[src/rtl/bytestream_rx_fifo_pkg.sv]
// Shared constants and helpers for the receive-side byte FIFO.
// Drop accounting saturates rather than wrapping.
package bytestream_rx_fifo_pkg;

    localparam int unsigned BYTE_W  = 8;
    localparam logic [7:0]  DROP_MAX = 8'hFF;

    function automatic logic [7:0] sat_inc(input logic [7:0] v);
        return (v == DROP_MAX) ? v : v + 8'd1;
    endfunction

endpackage

[src/rtl/bytestream_rx_fifo.sv]
// Elastic buffer behind the UART bytestream: FWFT output, drop-on-full
// input with sticky overflow and a saturating drop counter.
module bytestream_rx_fifo
    import bytestream_rx_fifo_pkg::*;
#(
    parameter int unsigned DEPTH_LOG2 = 4
) (
    input  logic                  clk,
    input  logic                  reset_n,
    input  logic [BYTE_W-1:0]     in_data,
    input  logic                  in_produce,
    output logic [BYTE_W-1:0]     out_data,
    output logic                  out_valid,
    input  logic                  out_consume,
    output logic [DEPTH_LOG2:0]   level,
    input  logic                  flush,
    output logic                  overflow,
    input  logic                  overflow_clear,
    output logic [7:0]            drop_count
);

    localparam int unsigned DEPTH = 1 << DEPTH_LOG2;
    localparam int unsigned PW    = DEPTH_LOG2 + 1;

    logic [PW-1:0]     wr_ptr_q, wr_ptr_d;
    logic [PW-1:0]     rd_ptr_q, rd_ptr_d;
    logic              overflow_q, overflow_d;
    logic [7:0]        drop_count_q, drop_count_d;
    logic [BYTE_W-1:0] mem [DEPTH];

    logic [PW-1:0] level_w;
    logic          empty, full;
    logic          rd, wr, drop, mem_we;

    assign level_w = wr_ptr_q - rd_ptr_q;
    assign empty   = (level_w == '0);
    assign full    = (level_w == PW'(DEPTH));

    always_comb begin
        rd           = out_consume && !empty;
        wr           = in_produce && (!full || rd);
        drop         = in_produce && full && !rd;
        mem_we       = 1'b0;
        wr_ptr_d     = wr_ptr_q;
        rd_ptr_d     = rd_ptr_q;
        overflow_d   = overflow_q;
        drop_count_d = drop_count_q;

        // Flush discards everything, including a byte arriving this cycle.
        if (flush) begin
            rd_ptr_d = wr_ptr_q;
        end else begin
            if (rd) rd_ptr_d = rd_ptr_q + PW'(1);
            if (wr) begin
                wr_ptr_d = wr_ptr_q + PW'(1);
                mem_we   = 1'b1;
            end
        end

        if (drop && !flush) begin
            overflow_d   = 1'b1;
            drop_count_d = overflow_clear ? 8'd1 : sat_inc(drop_count_q);
        end else if (overflow_clear) begin
            overflow_d   = 1'b0;
            drop_count_d = 8'd0;
        end
    end

    always_ff @(posedge clk or negedge reset_n) begin
        if (!reset_n) begin
            wr_ptr_q     <= '0;
            rd_ptr_q     <= '0;
            overflow_q   <= 1'b0;
            drop_count_q <= 8'd0;
        end else begin
            wr_ptr_q     <= wr_ptr_d;
            rd_ptr_q     <= rd_ptr_d;
            overflow_q   <= overflow_d;
            drop_count_q <= drop_count_d;
        end
    end

    // Storage is deliberately not reset so it maps to distributed RAM.
    always_ff @(posedge clk) begin
        if (mem_we) mem[wr_ptr_q[DEPTH_LOG2-1:0]] <= in_data;
    end

    assign out_valid  = !empty;
    assign out_data   = out_valid ? mem[rd_ptr_q[DEPTH_LOG2-1:0]] : '0;
    assign level      = level_w;
    assign overflow   = overflow_q;
    assign drop_count = drop_count_q;

endmodule

[config.mk]
export PLATFORM = ihp-sg13g2
export DESIGN_NAME = bytestream_rx_fifo
export DESIGN_NICKNAME = d
export VERILOG_FILES = /design/src/rtl/bytestream_rx_fifo_pkg.sv /design/src/rtl/bytestream_rx_fifo.sv
export SDC_FILE = /design/constraint.sdc
export NUM_CORES = 1
export LEC_CHECK = 0
export BUFFER_PORTS_ARGS = -buffer_cell sg13g2_buf_2
export CORE_UTILIZATION = 30
export CTS_BUF_LIST = sg13g2_buf_4 sg13g2_buf_8 sg13g2_buf_16
export DETAILED_ROUTE_END_ITERATION = 10
export GPL_TIMING_DRIVEN = 0
export MAX_ROUTING_LAYER = Metal4
export PLACE_DENSITY = 0.43
export SYNTH_ARGS = -nofsm -noshare
export SYNTH_HDL_FRONTEND = slang
export SYNTH_SLANG_ARGS = --single-unit
[constraint.sdc]
create_clock -name clk -period 2.3 [get_ports clk]
set_input_delay 0.46 -clock clk [delete_from_list [all_inputs] [get_ports clk]]
set_output_delay 0.46 -clock clk [all_outputs]
set_load 0.02 [all_outputs]
# == After elaboration in Yosys (flattened, before gate mapping) ==
# Memories as Yosys holds them, arrays and structs flattened.
# Cells that the tools add are included.
# totals
regBits,19
mem_bits_rw,128
memories,1
# classes
add_sub_neg,4
eq_ne,3
n_mux,13
n_bitwise,1
n_reduce_logical,15
# mem_list
memory,words,width,read_ports,rd_clocked_by_memory_dff,wr,line_no,text
mem,16,8,1,0,1,bytestream_rx_fifo.sv:29,logic [BYTE_W-1:0] mem [DEPTH];
# op_table
operator,n
two-way mux 8 bit,5
adder 5 x 1 -> 5 bit (second input constant),2
two-way mux 5 bit,2
adder 8 x 1 -> 8 bit (second input constant),1
== test 8 bit (second input constant),1
two-way mux 1 bit,6
== test 5 bit (second input constant),1
logical AND 1 bit,5
logical NOT 5 bit,1
subtractor 5 bit,1
logical NOT 1 bit,4
AND reduction 2 bit,2
nonzero test 2 bit,2
!= test 2 bit (second input constant),1
logical OR 1 bit,1
NOT 1 bit,1

# == Longest topological paths before layout ==
# Gate-level depths: netlist (run 1).
# logic_depth
word_depth,10
ltp_mapped,11
depth_no_buf,7

# == Least setup slack after synthesis (run 1) ==
# No wires, ideal clock.
# synth_path
kind,flip-flop to output port
start,reg rd_ptr_q[2]
end,out out_data[0]
arrival_time_ns,1.237
slack_ns,0.603
path_stages_with_launch,9
path_cell_list,dfrbpq_1 > buf_8 > nand2b_2 > a21oi_2 > a21o_1 > nand4_1 > and2_1 > buf_1 > nor2b_1
# synth_via
elab_chain_cells,3
elab_cells_between_ends,4
classes_between,1 x add/sub; 1 x mux; 1 x reduce/logical; 1 x memory
# synth_rtl
element,line_no,text
"start, declared",bytestream_rx_fifo.sv:26,"logic [PW-1:0] rd_ptr_q, rd_ptr_d;"
"start signal, assigned",bytestream_rx_fifo.sv:77,rd_ptr_q <= rd_ptr_d;
subtractor 5 bit,bytestream_rx_fifo.sv:35,assign level_w = wr_ptr_q - rd_ptr_q;
logical NOT 5 bit,bytestream_rx_fifo.sv:36,assign empty = (level_w == '0);
two-way mux 8 bit (*),bytestream_rx_fifo.sv:89,assign out_data = out_valid ? mem[rd_ptr_q[DEPTH_LOG2-1:0]] : '0;
"end, declared",bytestream_rx_fifo.sv:12,"output logic [BYTE_W-1:0] out_data,"
# Every way passes the cells marked *; elsewhere a longest branch is shown, timed or not.

# == Worst setup path in the final report (run 1) ==
# layout_path
start,reg wr_ptr_q[2]
end,out out_data[5]
# layout_via
elab_chain_cells,3
# layout_rtl
element,line_no,text
"start, declared",bytestream_rx_fifo.sv:25,"logic [PW-1:0] wr_ptr_q, wr_ptr_d;"
"start signal, assigned",bytestream_rx_fifo.sv:76,wr_ptr_q <= wr_ptr_d;
subtractor 5 bit,bytestream_rx_fifo.sv:35,
logical NOT 5 bit,bytestream_rx_fifo.sv:36,
two-way mux 8 bit,bytestream_rx_fifo.sv:89,
# No other way between the ends.

==> impl_metrics.csv, run 1 <==
group,metric,value,unit
critical_path,r2r_slack,140,ps
route,firstDrtPassIters,4,
critical_path,ff2ff_path_depth,16,
timing,finalMaxSlewViolations,0,
route,drtIter0Drc,175,
timing,rsz0062_at_grt,"yes",
power,cellPowerDensity,715,nW/um^2
grt,grt_pass1_wl,43500,um
place,place.gp.congestion,0.566,
critical_path,critical_path.top_delay_family,"simple AND/OR/NAND/NOR gates",
synth,synth_comb_area_leader,"multiplexers",
die,start_util,0.306,
clock_network,cts.clk_slew.worst_paths,30,ps
route,routed_wl,29600,um
finish,area_growth,24.6,%
synth,synth_warnings,1,
power,switchingPower,2.82,mW
worst_hold_path,hold_class,"reg2reg",
timing,relSlewSlack,0.874,
power,p_total,11.9,mW
power,p_sw_frac,0.236,
power,p_seq_frac,0.445,
place,io_buffers,27,
die,coreArea,43800,um^2
critical_path,worstReg2RegStart,"wr_ptr_q[2]$_DFFE_PN0P_",
timing,finalHoldWorstSlack,312,ps
synth,synth-simple-area-share,0.0773,
timing,finalSetupViolCount,0,
critical_path,crit_arrival,1710,ps
place,dp.cells,721,
run,maxCapViolations,0,
finish,fin_nets,798,
worst_hold_path,hold_start,"drop_count[4]$_DFFE_PN0P_",
critical_path,start_kind,"flop",
die,fp.dieH,246,um
timing,tightest_slew,316,ps
timing,report.final.hold_viol_count,0,
synth,synth.area.mux_share,0.288,
route,vias_per_cell,5.93,
critical_path,crit_required,1840,ps
critical_path,critPathMaxFanout,8,
finish,drive_above_1_share,0.167,
synth,ys_seq_elements,147,
route,drc,0,
synth,synth.avg_cell_area,25.1,um^2
finish,diodes,0,
power,pwr-share-comb,0.304,
power,leakage,1810,nW
critical_path,cp_slowest_cell,"dfrbpq_1",
critical_path,slowest_delay,170,ps
worst_hold_path,holdPathEnd,"drop_count[4]$_DFFE_PN0P_",
outcome,violations,"fanout limit",
route,num_vias,4715,
outcome,status,"complete, but fails checks",
grt,grt_pass1_vias,5269,
clock_network,cts_tree,"built",
timing,finClkSkew,15.8,ps
die,tapCellCount,0,
power,clkPwrFrac,0.252,
timing,period_needed,2170,ps
clock_network,clock-root-buffer,"buf_8",
timing,max_freq,460,MHz
critical_path,crit_top_cell,"buf_4",
grt,grt_max_degree,17,
grt,grt_usage,0.0921,
synth,synth_area_leaders,"dfrbpq_1 54%, mux2_1 17%, mux4_1 11%",
clock_network,clock_path_buffers,3,
synth,ys_types,32,
timing,setup_tns,0,ps
die,die_width,246,um
critical_path,rr_endpoint,"mem[15][6]$_DFFE_PP_",
timing,fin_crit_sh,0.946,
die,ios,37,
clock_network,clk_latency,370,ps
route,wl_per_cell,37.2,um
synth,synth_compound_area_frac,0.0217,
synth,synthXorXnorAreaFrac,0.0184,
route,drtAntennaViolNets,0,
finish,layout.cells.non_filler,795,
clock_network,cts.sinks,147,
place,dpl.hpwl,20500,um
timing,drv_fanout,1,
synth,synth_seq_area_share,0.537,
die,die-area,60700,um^2
synth,synth_top_area_share,0.537,
clock_network,cts_hold_buf,0,
critical_path,critPathBufInv,5,
critical_path,crit_path_cell_trace,"buf_4, buf_2, nand2b_2, nand3b_1, buf_4, a21o_1, nand4_1, and2_2, buf_16, nor2b_2, buf_8",
clock_network,h-tree-depth,5,
worst_hold_path,hold_depth,2,
die,num_rows,55,
power,ir_drop,9010,uV
grt,overflow,0,
synth,synth_top_area_cell,"dfrbpq_1",
grt,antenna_found_initial,0,
critical_path,cp-end-kind,"output pin",
clock_network,cts_made_buffers,49,
critical_path,critPathKind,"reg2out",
power,p_int,9.12,mW
synth,synth_cells,534,
synth,synth_area,13400,um^2
## state kept, by name, summed over array words and instances (netlist names)
name	cells
drop_count	8
mem	128
overflow	1
rd_ptr_q	5
wr_ptr_q	5
## how the worst max path moves through the flow
stage / to / slack, ps / from / cells past startpoint
floorplan: out_data[0] / 600 / rd_ptr_q[2]$_DFFE_PN0P_ / 8
global route: out_data[5] / -30 / rd_ptr_q[2]$_DFFE_PN0P_ / 11
detailed placement: mem[15][1]$_DFFE_PP_ / -340 / rd_ptr_q[2]$_DFFE_PN0P_ / 14
finish: out_data[5] / 130 / wr_ptr_q[2]$_DFFE_PN0P_ / 11
global placement: out_data[5] / 80 / rd_ptr_q[2]$_DFFE_PN0P_ / 9
CTS: out_data[1] / 3 / rd_ptr_q[0]$_DFFE_PN0P_ / 8
## metal layers
metal | GRT usage | up-vias | wire length, um
Metal5 | - | - | 0
Metal4 | 0.00258 | 0 | 508
Metal3 | 0.109 | 59 | 13600
Metal2 | 0.160 | 2166 | 15400
Metal1 | - | 2490 | -
## cells in the mapped netlist (all sizes together)
library cell,number
a21o,4
a21oi,14
a221oi,1
and2,6
and3,1
and4,1
buf,56
dfrbpq,147
inv,10
mux2,129
mux4,40
nand2,17
nand2b,9
nand3,9
nand3b,3
nand4,6
nor2,9
nor2b,12
nor3,10
nor4,5
o21ai,9
or3,13
or4,5
tiehi,1
xnor2,14
xor2,3
## cells by family (layout without fill, tap and decap cells)
| family | Yosys count | after routing |
|---|---|---|
| compound gates | 28 | 28 |
| xor+xnor | 17 | 17 |
| buf+inv | 66 | 200 |
| flops | 147 | 147 |
| mux | 169 | 169 |
| other cells | 1 | 128 |
| simple gates | 106 | 106 |
## metrics by stage
stage	utilization	area (um^2)	setup slack [ps]
5_1_grt	0.381	16700	-30.3
4_1_cts	0.378	16500	2.65
3_3_place_gp	0.333	14600	84.9
2_1_floorplan	-	14300	603
6_report	0.381	16700	125
3_5_place_dp	0.338	14800	-339
## worst register-to-register path, delay by kind of cell (launching register included)
family,cells,stage delay (ps)
buffers and inverters,9,960
AND/OR/NAND/NOR,4,450
AO/OA/AOI/OAI,2,260
multiplexers,1,190
flip-flops,1,170
## layout by cell type, fill, tap and decap left out, types with 10 or more instances in the layout
master	instances
mux4_1	40
buf_8	55
tiehi	128
buf_2	41
nand2_1	17
xnor2_1	14
a21oi_1	11
nor3_1	10
or3_1	13
mux2_1	129
inv_1	23
buf_16	18
dfrbpq_1	147
buf_1	55
## area by class of cell
cell class	instances	area [um^2]
clock inverters	13	70.8
repair buffers	73	780
flip-flops and latches	147	7200
multi-input cells	320	5450
tie cells	128	929
fillers	2674	27100
clock buffers	49	1500
inverters	10	54.4
plain buffers	55	717
## power by group through the flow
stage	Sequential, mW	Combinational [mW]	Clock, mW
after floorplan	5.21	2.52	0
after global placement	5.31	3.31	0
after detailed placement	5.35	3.44	0
after CTS	5.32	3.57	3.05
after global routing	5.40	3.92	3.19
final	5.31	3.63	3.01
## what timing repair did
item / in CTS / in global routing
pin swaps: 2 / 4
setup endpoints to repair: 43 / 18
resized for setup: 32 / 15
setup buffers: 4 / 9
endpoints found under the hold margin: 0 / 0
cloned: 0 / 0
(Power assumes the default switching activity.)
==> run 2: changes to the inputs <==
--- a/config.mk
+++ b/config.mk
@@ -5,13 +5,13 @@
 export SDC_FILE = /design/constraint.sdc
 export NUM_CORES = 1
 export LEC_CHECK = 0
-export BUFFER_PORTS_ARGS = -buffer_cell sg13g2_buf_2
 export CORE_UTILIZATION = 30
 export CTS_BUF_LIST = sg13g2_buf_4 sg13g2_buf_8 sg13g2_buf_16
 export DETAILED_ROUTE_END_ITERATION = 10
+export DONT_BUFFER_PORTS = 1
 export GPL_TIMING_DRIVEN = 0
 export MAX_ROUTING_LAYER = Metal4
-export PLACE_DENSITY = 0.43
+export PLACE_DENSITY = 0.42
 export SYNTH_ARGS = -nofsm -noshare
 export SYNTH_HDL_FRONTEND = slang
 export SYNTH_SLANG_ARGS = --single-unit
==> impl_metrics.csv, run 2 (synthesis gave the netlist of run 1 again) <==
group,metric,value,unit
die,coreArea,43800,um^2
route,dr_wl_metal4,564,um
clock_network,clk_latency,380,ps
critical_path,critical_path.top_delay_family,"buffers and inverters",
timing,layout_setup_ws,150,ps
critical_path,cp-end-kind,"output pin",
finish,layout_common_cells,"147 x dfrbpq_1, 129 x mux2_1, 128 x tiehi",
route,drc,0,
timing,finClkSkew,16.8,ps
route,num_vias,4727,
clock_network,clock_path_buffers,3,
die,fp.dieH,246,um
power,cellPowerDensity,717,nW/um^2
finish,largest_register_ffs,128,
grt,overflow,0,
place,dp_slack,-450,ps
critical_path,crit_arrival,1690,ps
clock_network,cts.clk_slew.worst_paths,30,ps
timing,finalSetupViolCount,0,
timing,finalMaxSlewViolations,0,
critical_path,crit_path_cell_trace,"buf_8, buf_16, buf_2, buf_2, buf_8, mux4_1, mux4_1, nor2b_2",
timing,relSlewSlack,0.870,
route,drtIter0Drc,242,
timing,max_freq,465,MHz
critical_path,worstReg2RegStart,"wr_ptr_q[2]$_DFFE_PN0P_",
route,drtAntennaViolNets,0,
critical_path,ff2ff_path_depth,15,
finish,area_growth,22.5,%
timing,report.final.hold_viol_count,0,
critical_path,critPathMaxFanout,8,
finish,drive_above_1_share,0.142,
grt,grt_pass1_vias,5115,
finish,diodes,0,
timing,rsz0062_at_grt,"yes",
route,wl_per_cell,39.1,um
grt,grt_pass1_wl,42800,um
timing,period_needed,2150,ps
place,place.gp.congestion,0.585,
finish,mostFrequentLayoutCell,"dfrbpq_1",
power,ir_drop,7480,uV
die,die_width,246,um
outcome,violations,"fanout limit",
power,leakage,1830,nW
route,firstDrtPassIters,4,
clock_network,cts_tree,"built",
die,die-area,60700,um^2
grt,antenna_found_initial,0,
grt,grt_usage,0.0918,
die,ios,37,
place,dp.cells,691,
critical_path,rr_endpoint,"mem[15][5]$_DFFE_PP_",
finish,fin_nets,766,
finish,layout.cells.non_filler,763,
clock_network,clock-root-buffer,"buf_8",
critical_path,slowest_delay,250,ps
finish,nFillCells,2644,
timing,setup_tns,0,ps
critical_path,critPathBufInv,5,
die,tapCellCount,0,
grt,grt_max_degree,20,
timing,drv_fanout,1,
timing,fin_crit_sh,0.935,
finish,seq_area,7200,um^2
route,vias_per_cell,6.20,
route,wl_metal3,13600,um
die,num_rows,55,
route,wl_metal2,15600,um
critical_path,crit_required,1840,ps
outcome,status,"complete, but fails checks",
place,io_buffers,0,
critical_path,r2r_slack,200,ps
critical_path,critPathKind,"reg2out",
critical_path,start_kind,"flop",
place,dpl.hpwl,20500,um
finish,multi_input_area,5470,um^2
worst_hold_path,hold_class,"in2async",
run,maxCapViolations,0,
timing,tightest_slew,326,ps
clock_network,cts_hold_buf,0,
finish,utilization,0.375,
critical_path,cp_slowest_cell,"mux4_1",
clock_network,h-tree-depth,5,
die,start_util,0.306,
clock_network,cts.sinks,147,
route,routed_wl,29800,um
clock_network,cts_made_buffers,49,
==> run 2: changes by cell type in the layout (fill, tap and decap cells not counted), sizes merged <==
| cell | change |
|---|---|
| buf | -32 |
==> run 2: layer usage <==
layer,share of wire,global-route usage,up-vias
Metal1,-,-,2420
Metal2,0.52,0.163,2233
Metal3,0.46,0.107,74
Metal4,0.019,0.000430,0
Metal5,0,-,-
==> run 2: repair_timing <==
action / in CTS / in global routing
setup buffers: 3 / 9
endpoints found under the setup margin: 98 / 17
gates resized for setup: 36 / 9
pin swaps: 3 / 5
cloned: 0 / 0
==> run 2: area by class of cell <==
class,count,area share
Multi-Input combinational cell,320,0.333
Inverter,10,0.00331
Tie cell,128,0.0566
Timing Repair Buffer,41,0.0297
Clock buffer,49,0.0916
Buffer,55,0.0430
Clock inverter,13,0.00431
Sequential cell,147,0.438
==> run 2: stage by stage <==
step	hold slack [ps]	instance area, um^2	power (mW)
4_1_cts	168	16300	11.8
6_report	185	16400	11.8
3_5_place_dp	309	14500	8.61
5_1_grt	158	16400	12.3
2_1_floorplan	296	14300	7.73
3_3_place_gp	308	14300	8.43
==> run 2: power by group <==
part | total (mW) | switching (mW) | internal, mW
Sequential | 5.32 | 0.369 | 4.95
Clock | 3.02 | 0.943 | 2.08
Combinational | 3.44 | 1.50 | 1.94
Total | 11.8 | 2.81 | 8.96
==> run 2: worst max-delay path by stage <==
stage                  end                     from  slack, ps  cells after the start
3_5_place_dp   out_data[6]  rd_ptr_q[2]$_DFFE_PN0P_       -450                     11
2_1_floorplan  out_data[0]  rd_ptr_q[2]$_DFFE_PN0P_        600                      8
3_3_place_gp   out_data[6]  rd_ptr_q[2]$_DFFE_PN0P_         70                      8
4_1_cts        out_data[6]  wr_ptr_q[2]$_DFFE_PN0P_          7                     10
6_report       out_data[1]  rd_ptr_q[2]$_DFFE_PN0P_        150                      8
5_1_grt        out_data[6]  rd_ptr_q[2]$_DFFE_PN0P_        -10                     10
==> run 3: changes to the inputs <==
--- a/config.mk
+++ b/config.mk
@@ -5,13 +5,13 @@
 export SDC_FILE = /design/constraint.sdc
 export NUM_CORES = 1
 export LEC_CHECK = 0
-export CORE_UTILIZATION = 30
+export CORE_UTILIZATION = 45
 export CTS_BUF_LIST = sg13g2_buf_4 sg13g2_buf_8 sg13g2_buf_16
 export DETAILED_ROUTE_END_ITERATION = 10
 export DONT_BUFFER_PORTS = 1
 export GPL_TIMING_DRIVEN = 0
 export MAX_ROUTING_LAYER = Metal4
-export PLACE_DENSITY = 0.42
+export PLACE_DENSITY = 0.59
 export SYNTH_ARGS = -nofsm -noshare
 export SYNTH_HDL_FRONTEND = slang
 export SYNTH_SLANG_ARGS = --single-unit
==> impl_metrics.csv, run 3 (synthesis gave the netlist of run 1 again) <==
group,metric,value,unit
grt,antenna_found_initial,0,
route,wl_per_cell,34.4,um
finish,drive_above_1_share,0.135,
die,num_rows,45,
clock_network,cts_tree,"built",
critical_path,cp_slowest_cell,"dfrbpq_1",
timing,drv_fanout,1,
timing,finalMaxSlewViolations,0,
finish,layout_common_cells,"147 x dfrbpq_1, 129 x mux2_1, 128 x tiehi",
die,die-area,43100,um^2
grt,grt_max_degree,20,
outcome,violations,"fanout limit",
timing,period_needed,2180,ps
grt,overflow,0,
critical_path,slowest_delay,180,ps
clock_network,h-tree-depth,5,
finish,nFillCells,1474,
timing,fin_crit_sh,0.948,
die,fp.dieH,208,um
clock_network,clock-root-buffer,"buf_8",
critical_path,critPathMaxFanout,8,
grt,grt_pass1_vias,5057,
clock_network,cts.clk_slew.worst_paths,30,ps
clock_network,clock_path_buffers,3,
finish,mostFrequentLayoutCell,"dfrbpq_1",
power,p_total,11.5,mW
place,place.gp.congestion,0.613,
critical_path,crit_path_cell_trace,"buf_8, buf_4, nand2b_2, nand3b_1, buf_4, a21o_1, nand4_1, and2_2, buf_8, nor2b_2",
timing,setup_tns,0,ps
timing,tightest_slew,500,ps
finish,diodes,0,
route,drtAntennaViolNets,0,
place,io_buffers,0,
critical_path,start_kind,"flop",
finish,multi_input_area,5470,um^2
timing,max_freq,459,MHz
power,leakage,942,nW
clock_network,cts_made_buffers,49,
clock_network,clk_latency,370,ps
die,coreArea,29300,um^2
timing,report.final.hold_viol_count,0,
finish,area_growth,21.5,%
power,ir_drop,22100,uV
route,firstDrtPassIters,4,
critical_path,crit_required,1840,ps
clock_network,cts_hold_buf,0,
worst_hold_path,hold_class,"in2async",
die,ios,37,
route,drtIter0Drc,284,
die,die_width,208,um
run,maxCapViolations,0,
route,num_vias,4632,
critical_path,critPathKind,"reg2out",
timing,finClkSkew,4.82,ps
finish,largest_register_ffs,128,
critical_path,critical_path.top_delay_family,"simple AND/OR/NAND/NOR gates",
grt,grt_usage,0.115,
critical_path,critPathBufInv,4,
clock_network,cts.sinks,147,
outcome,status,"complete, but fails checks",
timing,relSlewSlack,0.801,
route,drc,0,
place,dpl.hpwl,18100,um
finish,fin_nets,760,
grt,grt_pass1_wl,38600,um
die,tapCellCount,0,
critical_path,cp-end-kind,"output pin",
power,cellPowerDensity,709,nW/um^2
route,vias_per_cell,6.12,
die,start_util,0.457,
timing,finalSetupViolCount,0,
finish,seq_area,7200,um^2
critical_path,crit_arrival,1720,ps
route,routed_wl,26000,um
[run 3: final timing paths]
kind	startpoint	slack (ps)	endpoint	cells after the start
worst max-delay path	rd_ptr_q[2]$_DFFE_PN0P_	120	out_data[6]	10
worst min-delay path	reset_n	190	overflow$_DFFE_PN0P_	0
worst max register to register	rd_ptr_q[2]$_DFFE_PN0P_	120	mem[15][6]$_DFFE_PP_	14
worst min register to register	mem[9][3]$_DFFE_PP_	310	mem[9][3]$_DFFE_PP_	1
max in group asynchronous	reset_n	2090	wr_ptr_q[3]$_DFFE_PN0P_	0
min in group clk	flush	260	rd_ptr_q[4]$_DFFE_PN0P_	3
[run 3: where the power goes]
| part | total [mW] | internal [mW] | switching (mW) |
|---|---|---|---|
| logic | 3.26 | 1.86 | 1.40 |
| registers | 5.31 | 4.95 | 0.364 |
| clock network | 2.97 | 2.08 | 0.891 |
| total | 11.5 | 8.88 | 2.65 |
[run 3: layout make-up]
class	count	area share
Buffer	55	0.0431
Clock buffer	49	0.0924
Clock inverter	13	0.00435
Inverter	10	0.00334
Multi-Input combinational cell	320	0.336
Sequential cell	147	0.442
Tie cell	128	0.0571
Timing Repair Buffer	35	0.0216
[run 3: what timing repair did]
| item | CTS | global route |
|---|---|---|
| setup buffers | 3 | 2 |
| endpoints found under the setup margin | 18 | 17 |
| pin swaps | 3 | 1 |
| gates resized for setup | 27 | 7 |
[run 3: layer usage]
| metal | global-route usage | wire length (um) |
|---|---|---|
| Metal5 | - | 0 |
| Metal2 | 0.206 | 13800 |
| Metal4 | 0.00113 | 877 |
| Metal3 | 0.133 | 11400 |
[run 3: stage by stage]
stage	setup slack, ps	util	instance area (um^2)	hold WS [ps]	std cells
6_report	119	0.555	16300	189	757
5_1_grt	-29.3	0.555	16300	161	757
4_1_cts	1.36	0.554	16200	175	755
3_5_place_dp	-271	0.496	14500	310	691
3_3_place_gp	202	0.489	14300	308	661
2_1_floorplan	603	-	14300	296	661
